File: config.mk
export PLATFORM = ihp-sg13g2
export DESIGN_NAME = clk_period_mon
export DESIGN_NICKNAME = d
export VERILOG_FILES = /design/src/rtl/clk_period_mon.sv
export SDC_FILE = /design/constraint.sdc
export NUM_CORES = 1
export LEC_CHECK = 0
export BUFFER_PORTS_ARGS = -buffer_cell sg13g2_buf_2
export CORE_ASPECT_RATIO = 0.9
export CORE_MARGIN = 20
export CORE_UTILIZATION = 55
export CTS_BUF_LIST = sg13g2_buf_8
export CTS_CLUSTER_DIAMETER = 150
export CTS_CLUSTER_SIZE = 4
export DETAILED_ROUTE_END_ITERATION = 8
export HOLD_SLACK_MARGIN = 0.15
export PLACE_DENSITY_LB_ADDON = 0.2
export SYNTH_ARGS = -nofsm -noshare
export SYNTH_HDL_FRONTEND = slang
export SYNTH_SLANG_ARGS = --single-unit
export TNS_END_PERCENT = 5
File: constraint.sdc
create_clock -name clk -period 3.3 [get_ports clk]
set_clock_uncertainty 0.15 [all_clocks]
set_input_delay 0.33 -clock clk [delete_from_list [all_inputs] [get_ports clk]]
set_output_delay 0.33 -clock clk [all_outputs]
set_load 0.02 [all_outputs]
File: src/rtl/clk_period_mon.sv
`default_nettype none
// ============================================================================
// clk_period_mon : measures the half-period of an asynchronous mon_clk in clk
//                  cycles and reports lock, too-fast and stuck status.
// Revision       : 1.0  initial release
// ============================================================================
module clk_period_mon #(
  parameter int SYNC_STAGES = 2,
  parameter int CNT_W       = 16,
  parameter int LOCK_CNT    = 4
) (
  input  logic             clk,
  input  logic             rst_n,
  input  logic             mon_clk,
  input  logic             en,
  input  logic             clear,
  input  logic [CNT_W-1:0] min_half,
  input  logic [CNT_W-1:0] max_half,
  output logic [CNT_W-1:0] half_period,
  output logic             meas_valid,
  output logic             locked,
  output logic             too_fast,
  output logic             stuck
);

  typedef enum logic [1:0] {
    ST_IDLE    = 2'd0,
    ST_ACQUIRE = 2'd1,
    ST_MEASURE = 2'd2,
    ST_FAULT   = 2'd3
  } state_t;

  localparam logic [3:0] LOCK_MAX = 4'(LOCK_CNT);

  state_t                 state_q, state_d;
  logic [SYNC_STAGES-1:0] sync_q, sync_d;
  logic                   hist_q, hist_d;
  logic [CNT_W-1:0]       cnt_q, cnt_d;
  logic [CNT_W-1:0]       half_period_q, half_period_d;
  logic                   meas_valid_q, meas_valid_d;
  logic                   locked_q, locked_d;
  logic                   too_fast_q, too_fast_d;
  logic                   stuck_q, stuck_d;
  logic [3:0]             lock_cnt_q, lock_cnt_d;

  logic                   mon_edge;
  logic                   timeout;
  logic                   short_meas;
  logic                   new_fast;
  logic                   new_stuck;
  logic [CNT_W:0]         cnt_inc;
  logic [CNT_W-1:0]       meas_val;

  always_ff @(posedge clk or negedge rst_n) begin
    if (!rst_n) begin
      state_q       <= ST_IDLE;
      sync_q        <= '0;
      hist_q        <= 1'b0;
      cnt_q         <= '0;
      half_period_q <= '0;
      meas_valid_q  <= 1'b0;
      locked_q      <= 1'b0;
      too_fast_q    <= 1'b0;
      stuck_q       <= 1'b0;
      lock_cnt_q    <= '0;
    end else begin
      state_q       <= state_d;
      sync_q        <= sync_d;
      hist_q        <= hist_d;
      cnt_q         <= cnt_d;
      half_period_q <= half_period_d;
      meas_valid_q  <= meas_valid_d;
      locked_q      <= locked_d;
      too_fast_q    <= too_fast_d;
      stuck_q       <= stuck_d;
      lock_cnt_q    <= lock_cnt_d;
    end
  end

  always_comb begin
    sync_d     = {sync_q[SYNC_STAGES-2:0], mon_clk};
    hist_d     = sync_q[SYNC_STAGES-1];
    mon_edge   = sync_q[SYNC_STAGES-1] ^ hist_q;
    cnt_inc    = {1'b0, cnt_q} + (CNT_W+1)'(1);
    meas_val   = cnt_inc[CNT_W] ? '1 : cnt_inc[CNT_W-1:0];
    short_meas = cnt_inc < {1'b0, min_half};
    // An edge on the max_half cycle is a valid measurement, not a timeout
    timeout    = !mon_edge && (cnt_q == max_half);

    state_d       = state_q;
    cnt_d         = mon_edge ? '0 : ((&cnt_q) ? cnt_q : cnt_q + CNT_W'(1));
    half_period_d = half_period_q;
    meas_valid_d  = 1'b0;
    too_fast_d    = too_fast_q;
    stuck_d       = stuck_q;
    lock_cnt_d    = lock_cnt_q;
    new_fast      = 1'b0;
    new_stuck     = 1'b0;

    case (state_q)
      ST_IDLE: begin
        cnt_d = '0;
        if (en) state_d = ST_ACQUIRE;
      end
      ST_ACQUIRE: begin
        if (mon_edge) begin
          state_d = ST_MEASURE;
        end else if (timeout) begin
          stuck_d = 1'b1;
          state_d = ST_FAULT;
        end
      end
      ST_MEASURE: begin
        if (mon_edge) begin
          half_period_d = meas_val;
          meas_valid_d  = 1'b1;
          if (short_meas) begin
            too_fast_d = 1'b1;
            lock_cnt_d = '0;
            state_d    = ST_FAULT;
          end else if (lock_cnt_q != LOCK_MAX) begin
            lock_cnt_d = lock_cnt_q + 4'd1;
          end
        end else if (timeout) begin
          stuck_d    = 1'b1;
          lock_cnt_d = '0;
          state_d    = ST_FAULT;
        end
      end
      ST_FAULT: begin
        if (mon_edge) begin
          half_period_d = meas_val;
          meas_valid_d  = 1'b1;
          new_fast      = short_meas;
        end else begin
          // A saturated counter sitting on max_half must not re-trigger forever
          new_stuck = timeout && !stuck_q;
        end
        if (clear) begin
          too_fast_d = 1'b0;
          stuck_d    = 1'b0;
          lock_cnt_d = '0;
        end
        if (new_fast)  too_fast_d = 1'b1;
        if (new_stuck) stuck_d    = 1'b1;
        if (clear && !(new_fast || new_stuck)) begin
          state_d = ST_ACQUIRE;
          cnt_d   = '0;
        end
      end
      default: state_d = ST_IDLE;
    endcase

    if (!en) begin
      state_d       = ST_IDLE;
      cnt_d         = '0;
      half_period_d = '0;
      meas_valid_d  = 1'b0;
      too_fast_d    = 1'b0;
      stuck_d       = 1'b0;
      lock_cnt_d    = '0;
    end

    locked_d = (state_d == ST_MEASURE) && (lock_cnt_q == LOCK_MAX);
  end

  assign half_period = half_period_q;
  assign meas_valid  = meas_valid_q;
  assign locked      = locked_q;
  assign too_fast    = too_fast_q;
  assign stuck       = stuck_q;

endmodule
`default_nettype wire

# Yosys cells after proc, flatten, opt, wreduce, memory -nomap -nowiden
# Index checks and enable logic that the tools add are counted.
# op_classes
n_shift	0
reduce_logical	16
n_mul	0
div_mod_pow	0
bitwise_logic	1
mux	41
n_eq_ne	20
magnitude_cmp	1
n_addsub	3
# ops
op	count
$mux W16	8
$pmux W16 S2	1
$mux W4	6
$add A16 B1 Y17 const B	1
$lt A17 B16 Y1	1
$add A16 B1 Y16 const B	1
$eq A16 B16 Y1	1
$mux W1	16
$reduce_and A16 Y1	1
$mux W2	6
$ne A3 B3 Y1 const B	4
$ne A4 B4 Y1 const B	3
$reduce_and A4 Y1	3
$pmux W2 S4	1
$pmux W4 S2	1
$eq A2 B2 Y1 const B	3
$ne A3 B2 Y1 const B	2
$ne A5 B5 Y1 const B	1
$add A4 B1 Y4 const B	1
$eq A4 B3 Y1 const B	1
$logic_and A1 B1 Y1	4
$ne A4 B3 Y1 const B	1
$pmux W1 S2	2
$reduce_or A2 Y1	2
9 further kinds	11
# word_totals
in_bits	37
mem_bits_ro	0
n_memories	0
ramBits	0
elab_cells	92
register_bits	45
latch_bits	0

# Depth between registers and ports, before layout
# Gate-level depths: netlist (run 1).
# depth
word_depth	14
mapped_depth	10

# Worst setup path after synthesis (run 1)
# OpenSTA, ideal clock, no wires.
# synth_timing
path_type	register to register
from	reg cnt_q[1]
to	reg state_q[1]
synth_period_minus_slack_ns	1.681
path_stages_with_launch	10
slack_ns	1.619
arrival_ns	1.407
t_required_ns	3.026
setup_time_ns	0.124
cell_sequence	dfrbpq_1 and4_1 buf_1 and4_1 a22oi_1 and2_1 a221oi_1 a21oi_1 nor4_1 nor3_1
# synth_via
elab_chain_cells	11
word_cells_on_any_way	19
# synth_lines
element	line	text
start: declaration	38	logic [CNT_W-1:0] cnt_q, cnt_d;
start signal: assignment	70	cnt_q <= cnt_d;
branches (longest 9 deep; another with $add A16 B1 Y17)	--	
$pmux W2 S4 *	100	case (state_q)
$mux W2 *	154	if (!en) begin
via state_d[1]	35	state_t state_q, state_d;
end signal: assignment	67	state_q <= state_d;
end: declaration	35	
# Mark *: on every way through the listed nets, which the timed path passes. The select of a mux whose other input is x is not followed.
# A chain may end at the register's enable or synchronous reset.

# Worst setup path in the final report (run 1)
# layout_timing
from	reg cnt_q[3]
to	reg lock_cnt_q[2]
# layout_via
elab_chain_cells	6
word_cells_on_any_way	11
# layout_lines
element	line	text
$add A16 B1 Y17	84	cnt_inc = {1'b0, cnt_q} + (CNT_W+1)'(1);
$lt A17 B16 Y1	86	short_meas = cnt_inc < {1'b0, min_half};
$mux W4	117	if (short_meas) begin
$mux W4	114	if (mon_edge) begin
$pmux W4 S2	100	
$mux W4	154	
end signal: assignment	76	lock_cnt_q <= lock_cnt_d;
end: declaration	44	logic [3:0] lock_cnt_q, lock_cnt_d;
# Parallel ways exist; a longest one is shown, timed or not.

==> impl_metrics.yaml, run 1 <==
yosys:
  yosys.area.top_type: "dfrbpq_1"
  synth_area_um2: 5245
  synth_top_area_share_pct: 42.03
  yosysSeqAreaShare_pct: 42.03
  syn_inst: 360
  synth_cell_types: 29
  synth-seq-cells: 45
  synthTopCellsByArea: "dfrbpq_1, nor2_1, o21ai_1, xor2_1, nand2_1"
  syn_nets: 397
  avgSynthCellArea_um2: 14.57
  synth_warnings: 1
floorplanning:
  taps: 0
  floorplan.initialDensity_pct: 58.74
  ioPinCount: 57
  core_um2: 8930
  rows: 23
  die_h_um: 132.6
  chipWidth_um: 142.9
  die_area_um2: 18960
hold_path:
  min_path_type: "reg -> reg"
sta:
  setup_violations: 0
  drv_fanout: 0
  fmax_mhz: 452.5
  worst_pin_slew_ns: 0.4795
  hold_slack_ns: 0.1479
  fin_crit_sh_pct: 66.97
  fin_crit_ns: 2.210
  relSlewSlack_pct: 80.88
  finalHoldViolations: 0
  rsz0062_at_grt: "false"
  slew_violations: 0
  setup_tns_ns: 0
global_routing:
  grt-ovfl-total: 0
  antenna_found_initial: 0
  grt_max_degree: 9
  grt_pass1_vias: 2843
  grt_usage_pct: 8.529
  grt_pass1_wl_um: 18130
finish:
  final_layout_size_suffix_gt1_share_pct: 14.77
  antenna_cells: 0
  area_delta_synth_final_pct: 18.71
  nNetsFinal: 483
  utilization_pct: 69.73
clock_network:
  ctsResizeCount: 0
  cts_tree: "built"
  root_buffer: "buf_8"
  clockBufferDepth: 2
  cts_num_sinks: 45
  insertion_delay_ns: 0.17
  ctsHoldBuffers: 14
  path_clk_slew_ns: 0.03
  numCtsBuffers: 9
  post-cts-setup-buffers: 0
  htreeDepth: 3
power_and_ir_drop:
  power_density_nw_per_um2: 188.9
  p_leak_nw: 203.6
  vdd_drop_max_mv: 3.663
detailed_routing:
  wl_um: 11850
  postRouteAntennaNets: 0
  wl_per_cell_um: 26.50
  remaining_drc_errors: 0
  avgViaCountPerCell: 6.600
  vias: 2950
  firstDrtPassIters: 4
  drtIter0Drc: 241
flow_run:
  max_cap_viol_count: 0
placed_design:
  numPortBuffers: 56
  dp.final_hpwl_um: 9216
  finalWeightedCongestion: 0.5323
run_status:
  outcome: "finished, final reports clean"
critical_path:
  crit_required_ns: 3.20
  critPathCaptureType: "flip-flop"
  worstPathMaxFanout: 8
  worst_setup_path_start_kind: "flip-flop"
  crit_arrival_ns: 2.11
  critical_path_class: "reg -> reg"
[layout by cell type, fill, tap and decap left out, types with 10 or more instances in the layout]
cell,count
nand2_1,36
xnor2_1,10
dlygate4sd3_1,14
a221oi_1,11
a21oi_1,18
and2_1,10
o21ai_1,33
nor3_1,11
a21o_1,11
dfrbpq_1,45
buf_1,19
nand3_1,10
buf_2,56
xor2_1,19
nor2b_1,12
inv_1,18
nor2_1,46
nand2b_1,13
[critical path: stages, from the launching register on]
cell and delay, ns:
dfrbpq_1 0.26, nand4_1 0.43, nor4_2 0.34, xnor2_1 0.19
xnor2_1 0.13, and3_1 0.16, nand4_1 0.16, nand2_1 0.14
a21o_1 0.13
[state kept, by name, indices dropped and copies added (netlist names)]
signal,cells
too_fast,1
lock_cnt_q,4
cnt_q,16
state_q,2
meas_valid,1
locked,1
hist_q,1
sync_q,2
half_period,16
stuck,1
[final timing paths]
path	start	endpoint	slack, ns	cells past startpoint
worst max-delay path	cnt_q[3]$_DFF_PN0_	lock_cnt_q[2]$_DFFE_PN0P_	1.09	8
min in group asynchronous	rst_n	half_period[2]$_DFFE_PN0P_	0.23	1
worst max register to register	cnt_q[3]$_DFF_PN0_	lock_cnt_q[2]$_DFFE_PN0P_	1.09	8
worst min register to register	half_period[1]$_DFFE_PN0P_	half_period[1]$_DFFE_PN0P_	0.15	2
max in group asynchronous	rst_n	half_period[10]$_DFFE_PN0P_	1.98	4
worst min-delay path	half_period[1]$_DFFE_PN0P_	half_period[1]$_DFFE_PN0P_	0.15	2
[area by class of cell]
type,count,area [µm²]
clock buffers,9,212.3
clock inverters,3,16.33
fillers,449,2703
inverters,15,81.65
multi-input cells,286,2838
flip-flops and latches,45,2205
repair buffers,89,874.5
[per-stage QoR]
stage | total power [mW] | cell area, µm² | instances | worst slack [ns]
after floorplan | 0.7952 | 5245 | 360 | 1.619
after detailed placement | 0.8370 | 5770 | 421 | 1.129
final | 1.176 | 6227 | 447 | 1.090
after CTS | 1.179 | 6227 | 447 | 1.109
after global placement | 0.8351 | 5770 | 421 | 1.263
after global routing | 1.206 | 6227 | 447 | 0.9211
[power by group]
part           switching, mW  total [mW]  internal (mW)
Sequential           0.00526       0.750          0.745
Combinational         0.0488      0.0842         0.0354
Clock                  0.139       0.342          0.203
Total                  0.193        1.18          0.983
[synth_stat cells]
master / count
or3_1: 2
buf_2: 2
nand3b_1: 1
buf_8: 1
nand3_1: 10
inv_1: 15
and4_1: 4
mux2_1: 2
or4_1: 2
nor2_1: 46
nand4_1: 9
a22oi_1: 8
and3_1: 4
or2_1: 5
nand2_1: 36
nor4_2: 1
nor3_1: 11
o21ai_1: 33
xnor2_1: 10
nand2b_1: 13
nor4_1: 8
buf_1: 11
a21oi_1: 18
xor2_1: 19
nor2b_1: 12
a221oi_1: 11
and2_1: 10
a21o_1: 11
dfrbpq_1: 45
[cell families (layout without fill, tap and decap cells)]
logic type,Yosys count,count (layout),share of synthesized area (%)
DFF,45,45,42.03
muxes,2,2,0.6918
AOI/OAI and AO/OA,81,81,16.18
buffers and inverters,29,116,3.874
and+or+nand+nor,174,174,29.20
xor gates and xnor gates,29,29,8.025
[routing by layer]
layer	global-route usage [%]	routed length, µm	vias to the layer above
Metal1	-	-	1465
Metal2	21.36	5862	1342
Metal3	13.39	5215	141
Metal4	0.2184	763	2
Metal5	0	4	-
Note: power is estimated with default switching activity, not from simulation.
==> inputs of run 2 (changes only) <==
--- a/config.mk
+++ b/config.mk
@@ -8,7 +8,7 @@
 export BUFFER_PORTS_ARGS = -buffer_cell sg13g2_buf_2
 export CORE_ASPECT_RATIO = 0.9
 export CORE_MARGIN = 20
-export CORE_UTILIZATION = 55
+export CORE_UTILIZATION = 52
 export CTS_BUF_LIST = sg13g2_buf_8
 export CTS_CLUSTER_DIAMETER = 150
 export CTS_CLUSTER_SIZE = 4
==> constraint.sdc (replaced) <==
create_clock -name clk -period 1.9 [get_ports clk]
set_clock_uncertainty 0.15 [all_clocks]
set_input_delay 0.19 -clock clk [delete_from_list [all_inputs] [get_ports clk]]
set_output_delay 0.19 -clock clk [all_outputs]
set_load 0.02 [all_outputs]
==> impl_metrics.yaml, run 2 (same netlist as run 1, synthesis figures left out) <==
run_status:
  outcome: "finished, final reports clean"
sta:
  relSlewSlack_pct: 81.75
  setup_violations: 0
  worst_pin_slew_ns: 0.4576
  drv_fanout: 0
  setup_tns_ns: 0
  fin_crit_sh_pct: 95.10
  fmax_mhz: 553.4
  fin_crit_ns: 1.807
  hold_slack_ns: 0.1541
  layout_setup_ws_ns: 0.09301
  finalHoldViolations: 0
  slew_violations: 0
critical_path:
  critPathSlowestCell: "and4_1"
  crit_path_cell_trace: "and4_1 -> and4_1 -> a22oi_1 -> and2_1 -> a221oi_1 -> buf_2 -> nand4_1 -> a22oi_1 -> a21o_1"
  critical_path_class: "reg -> reg"
  worstPathMaxFanout: 8
  critPathCaptureType: "flip-flop"
  worst_setup_path_start_kind: "flip-flop"
  r2r_end: "lock_cnt_q[1]$_DFFE_PN0P_"
  max_stage_delay_ns: 0.28
  setup.worst_path.start: "cnt_q[1]$_DFF_PN0_"
  crit_end: "lock_cnt_q[1]$_DFFE_PN0P_"
  r2r_cells: 9
  worst-path-buf-inv: 1
  crit_arrival_ns: 1.71
  worstSetupPathDepth: 9
  critical-path-top-delay-family: "simple AND/OR/NAND/NOR gates"
  reg2reg_from: "cnt_q[1]$_DFF_PN0_"
  crit_required_ns: 1.81
  r2r_slack_ns: 0.09
floorplanning:
  floorplan.initialDensity_pct: 54.75
  taps: 0
  core_um2: 9580
  ioPinCount: 57
  die_area_um2: 19730
  die_h_um: 135.3
  rows: 24
  chipWidth_um: 145.9
clock_network:
  path_clk_slew_ns: 0.03
  insertion_delay_ns: 0.17
  clockBufferDepth: 2
  htreeDepth: 3
  root_buffer: "buf_8"
  cts_num_sinks: 45
  numCtsBuffers: 9
  cts_tree: "built"
placed_design:
  numPortBuffers: 56
  dp.final_hpwl_um: 9120
  finalWeightedCongestion: 0.5212
  dp_cells: 442
  dp_slack_ns: 0.009114
finish:
  n_fill_cell: 469
  nNetsFinal: 512
  layout_common_cells: "buf_2, nor2_1, dfrbpq_1"
  seq_area_um2: 2205
  final_layout_size_suffix_gt1_share_pct: 17.02
  area_delta_synth_final_pct: 24.63
  final_common_cell: "buf_2"
  multi_input_area_um2: 2869
  fin_cells: 476
  antenna_cells: 0
hold_path:
  min_path_type: "reg -> reg"
  hold_depth: 2
detailed_routing:
  remaining_drc_errors: 0
  avgViaCountPerCell: 6.261
  wl_um: 11550
  wl_per_cell_um: 24.27
  wl_metal2_um: 5811
  vias: 2980
  postRouteAntennaNets: 0
  wl_metal3_um: 5155
  drtIter0Drc: 167
  firstDrtPassIters: 4
  route.metal4.wl_um: 523
global_routing:
  grt_max_degree: 9
  antenna_found_initial: 0
  grt_pass1_wl_um: 18640
  grt-ovfl-total: 0
  grt_pass1_vias: 3073
  grt_usage_pct: 8.332
power_and_ir_drop:
  p_leak_nw: 231.7
  power_density_nw_per_um2: 312.6
  total_power_mw: 2.043
  vdd_drop_max_mv: 3.344
flow_run:
  max_cap_viol_count: 0
-- run 2: stage by stage --
stage               area [µm²]  util (%)
floorplan                 5245         -
global placement          5942     62.03
detailed placement        5942     62.03
CTS                       6474     67.58
global route              6537     68.24
finish                    6537     68.24
-- run 2: power by group --
| group | internal, mW | switching [mW] |
|---|---|---|
| clock | 0.352 | 0.236 |
| combinational | 0.0668 | 0.0866 |
| sequential | 1.29 | 0.00714 |
| total | 1.71 | 0.330 |
-- run 2: layer usage --
layer	track usage [%]	vias to the layer above	share of wire (%)
Metal2	20.22	1349	50
Metal3	13.95	96	45
Metal1	-	1529	-
Metal4	0	6	4.5
Metal5	0	-	0.52
-- run 2: worst min-delay path by stage --
stage                           startpoint                          end
6_report       half_period[15]$_DFFE_PN0P_  half_period[15]$_DFFE_PN0P_
5_1_grt         half_period[1]$_DFFE_PN0P_   half_period[1]$_DFFE_PN0P_
4_1_cts        half_period[15]$_DFFE_PN0P_  half_period[15]$_DFFE_PN0P_
3_5_place_dp           sync_q[0]$_DFF_PN0_          sync_q[1]$_DFF_PN0_
3_3_place_gp           sync_q[0]$_DFF_PN0_          sync_q[1]$_DFF_PN0_
2_1_floorplan          sync_q[0]$_DFF_PN0_          sync_q[1]$_DFF_PN0_
-- run 2: area by class of cell --
class | instances | area share, %
multi-input cells | 286 | 43.88
flip-flops and latches | 45 | 33.72
repair buffers | 118 | 17.65
clock buffers | 9 | 3.247
inverters | 15 | 1.249
clock inverters | 3 | 0.2498
-- run 2: worst register-to-register path, stage by stage (launching register included) --
cell,delay (ns)
dfrbpq_1,0.21
and4_1,0.28
and4_1,0.24
a22oi_1,0.11
and2_1,0.10
a221oi_1,0.13
buf_2,0.12
nand4_1,0.15
a22oi_1,0.12
a21o_1,0.08
-- run 2: repair_timing --
action | 4_1_cts | 5_1_grt
setup buffers | 1 | 3
endpoints found under the hold margin | 20 | 0
endpoints found under the setup margin | 1 | 19
cloned | 0 | 0
pin swaps | 1 | 10
hold buffers | 18 | 0
resized for setup | 0 | 10
==> inputs of run 3 (changes only) <==
--- a/config.mk
+++ b/config.mk
@@ -5,6 +5,7 @@
 export SDC_FILE = /design/constraint.sdc
 export NUM_CORES = 1
 export LEC_CHECK = 0
+export ABC_AREA = 1
 export BUFFER_PORTS_ARGS = -buffer_cell sg13g2_buf_2
 export CORE_ASPECT_RATIO = 0.9
 export CORE_MARGIN = 20
@@ -14,8 +15,9 @@
 export CTS_CLUSTER_SIZE = 4
 export DETAILED_ROUTE_END_ITERATION = 8
 export HOLD_SLACK_MARGIN = 0.15
+export MAX_ROUTING_LAYER = Metal4
 export PLACE_DENSITY_LB_ADDON = 0.2
 export SYNTH_ARGS = -nofsm -noshare
 export SYNTH_HDL_FRONTEND = slang
 export SYNTH_SLANG_ARGS = --single-unit
-export TNS_END_PERCENT = 5
+export TNS_END_PERCENT = 30
==> impl_metrics.yaml, run 3 <==
run_status:
  outcome: "finished, violations left"
  violations: "setup timing"
finish:
  layout_common_cells: "buf_2, buf_1, inv_1"
  area_delta_synth_final_pct: 33.16
  multi_input_area_um2: 2477
  seq_area_um2: 2208
  n_fill_cell: 419
  antenna_cells: 0
  nNetsFinal: 525
  utilization_pct: 73.07
  final_common_cell: "buf_2"
  final_layout_size_suffix_gt1_share_pct: 28.19
sta:
  setup_violations: 24
  fin_crit_ns: 2.231
  fmax_mhz: 448.2
  slew_violations: 0
  finalHoldViolations: 0
  layout_setup_ws_ns: -0.3311
  drv_fanout: 0
  worst_pin_slew_ns: 0.4612
  rsz0062_at_grt: "true"
  fin_crit_sh_pct: 117.4
  relSlewSlack_pct: 81.61
  hold_slack_ns: 0.1477
  setup_tns_ns: -7.182
critical_path:
  critical-path-top-delay-family: "simple AND/OR/NAND/NOR gates"
  crit_end: "cnt_q[3]$_DFF_PN0_"
  crit_path_cell_trace: "nand2_2 -> nor3_2 -> nand4_1 -> nor3_2 -> nand4_1 -> buf_2 -> nor2_2 -> nand3_1 -> nand2_2 -> nand2_1 -> nand2_1 -> nor2_1 -> nand2_2 -> nand2_2 -> nand2_2 -> nand3_1 -> nand2_2 -> nand2_2 -> nand2_2 -> nand2_2 -> buf_8 -> nor2b_1"
  crit_arrival_ns: 2.13
  r2r_cells: 22
  worst_setup_path_start_kind: "flip-flop"
  worstSetupPathDepth: 22
  critical_path_class: "reg -> reg"
  r2r_end: "cnt_q[3]$_DFF_PN0_"
  crit_path_frequent_cell: "nand2_2"
  setup.worst_path.start: "cnt_q[0]$_DFF_PN0_"
  worst-path-buf-inv: 2
  worstPathMaxFanout: 5
  critPathSlowestCell: "dfrbpq_2"
  max_stage_delay_ns: 0.19
  critPathCaptureType: "flip-flop"
  crit_required_ns: 1.80
  reg2reg_from: "cnt_q[0]$_DFF_PN0_"
  r2r_slack_ns: -0.33
detailed_routing:
  wl_um: 10300
  avgViaCountPerCell: 5.394
  drtIter0Drc: 120
  vias: 2659
  wl_per_cell_um: 20.89
  firstDrtPassIters: 4
  postRouteAntennaNets: 0
  remaining_drc_errors: 0
floorplanning:
  floorplan.initialDensity_pct: 54.87
  chipWidth_um: 141.6
  core_um2: 8805
  die_area_um2: 18610
  rows: 23
  taps: 0
  ioPinCount: 57
  die_h_um: 131.4
yosys:
  synthXorXnorAreaFrac_pct: 7.511
  synth_warnings: 1
  synth_cell_types: 25
  synth.area.mux_share_pct: 0
  synthTopCellsByCount: "nand2_1, inv_1, dfrbpq_1"
  yosys.area.top_type: "dfrbpq_1"
  synth_area_um2: 4832
  synthTopCellsByArea: "dfrbpq_1, nand2_1, xnor2_1, nor2_1, inv_1"
  syn_inst: 349
  synth_comb_area_leader: "simple AND/OR/NAND/NOR gates"
  synth_most_common_cell: "nand2_1"
  yosys.area_share.simple_pct: 33.27
  yosysSeqAreaShare_pct: 45.63
  syn_nets: 386
  synth-compound-area-share_pct: 7.320
  synth-seq-cells: 45
  synth_top_area_share_pct: 45.63
  avgSynthCellArea_um2: 13.84
  ys.flop_type: "dfrbpq_1"
hold_path:
  min_path_type: "reg -> reg"
global_routing:
  grt_usage_pct: 10.65
  grt_pass1_vias: 2739
  antenna_found_initial: 0
  grt_max_degree: 9
  grt_pass1_wl_um: 16200
  grt-ovfl-total: 0
flow_run:
  max_cap_viol_count: 0
power_and_ir_drop:
  vdd_drop_max_mv: 3.673
  power_density_nw_per_um2: 335.9
  total_power_mw: 2.161
  p_leak_nw: 190.6
clock_network:
  root_buffer: "buf_8"
  cts_tree: "built"
  cts_num_sinks: 45
  htreeDepth: 3
  numCtsBuffers: 9
  path_clk_slew_ns: 0.03
  clockBufferDepth: 2
  insertion_delay_ns: 0.17
placed_design:
  dp_slack_ns: -0.3539
  numPortBuffers: 56
  finalWeightedCongestion: 0.6163
  dp.final_hpwl_um: 8017
[run 3: power by group]
part           internal (mW)  total, mW  switching, mW
clock                  0.359      0.611          0.252
combinational          0.101      0.219          0.118
sequential              1.32       1.33         0.0140
total                   1.78       2.16          0.384
[run 3: area by class of cell]
type	count	area share (%)
Clock buffer	9	3.299
Multi-Input combinational cell	253	38.49
Sequential cell	45	34.32
Timing Repair Buffer	133	19.37
Clock inverter	7	0.5922
Inverter	46	3.920
[run 3: layer usage]
metal,track usage [%],share of wire (%),wire length (µm),vias up
Metal5,-,0,0,-
Metal4,0,3.2,327,0
Metal3,11.82,43,4443,64
Metal2,19.78,54,5530,1183
Metal1,-,-,-,1412
[run 3: stage by stage]
step / instance area (µm²) / instances
after CTS: 6234 / 489
after global routing: 6434 / 493
after floorplan: 4841 / 349
final: 6434 / 493
after detailed placement: 5753 / 460
after global placement: 5753 / 460
[run 3: what timing repair did]
action                                 4_1_cts  5_1_grt
pin swaps                                    8        5
setup buffers                                5        4
resized for setup                           14       40
hold buffers                                 8        0
endpoints found under the hold margin        9        0
setup endpoints to repair                   38       40
[run 3: how the worst min path moves through the flow]
| stage | slack, ns | cells past startpoint | from | to |
|---|---|---|---|---|
| after floorplan | 0.03 | 0 | sync_q[0]$_DFF_PN0_ | sync_q[1]$_DFF_PN0_ |
| after global placement | 0.03 | 0 | sync_q[0]$_DFF_PN0_ | sync_q[1]$_DFF_PN0_ |
| after detailed placement | 0.03 | 0 | sync_q[0]$_DFF_PN0_ | sync_q[1]$_DFF_PN0_ |
| after CTS | 0.15 | 2 | half_period[0]$_DFFE_PN0P_ | half_period[0]$_DFFE_PN0P_ |
| after global routing | 0.16 | 2 | half_period[2]$_DFFE_PN0P_ | half_period[2]$_DFFE_PN0P_ |
| final | 0.15 | 2 | half_period[11]$_DFFE_PN0P_ | half_period[11]$_DFFE_PN0P_ |
[run 3: kinds of logic (layout without fill, tap and decap cells)]
kind of cell              count (synthesis)  after routing
xor gates and xnor gates                 25             25
and+or+nand+nor                         190            190
AOI/OAI and AO/OA                        38             38
DFF                                      45             45
buffers and inverters                    51            195
[run 3: worst reg2reg max path: cells and delay by family (launching register included)]
family | cells | stage delay, ns
AND/OR/NAND/NOR | 20 | 1.56
buffers and inverters | 2 | 0.23
flip-flops | 1 | 0.19
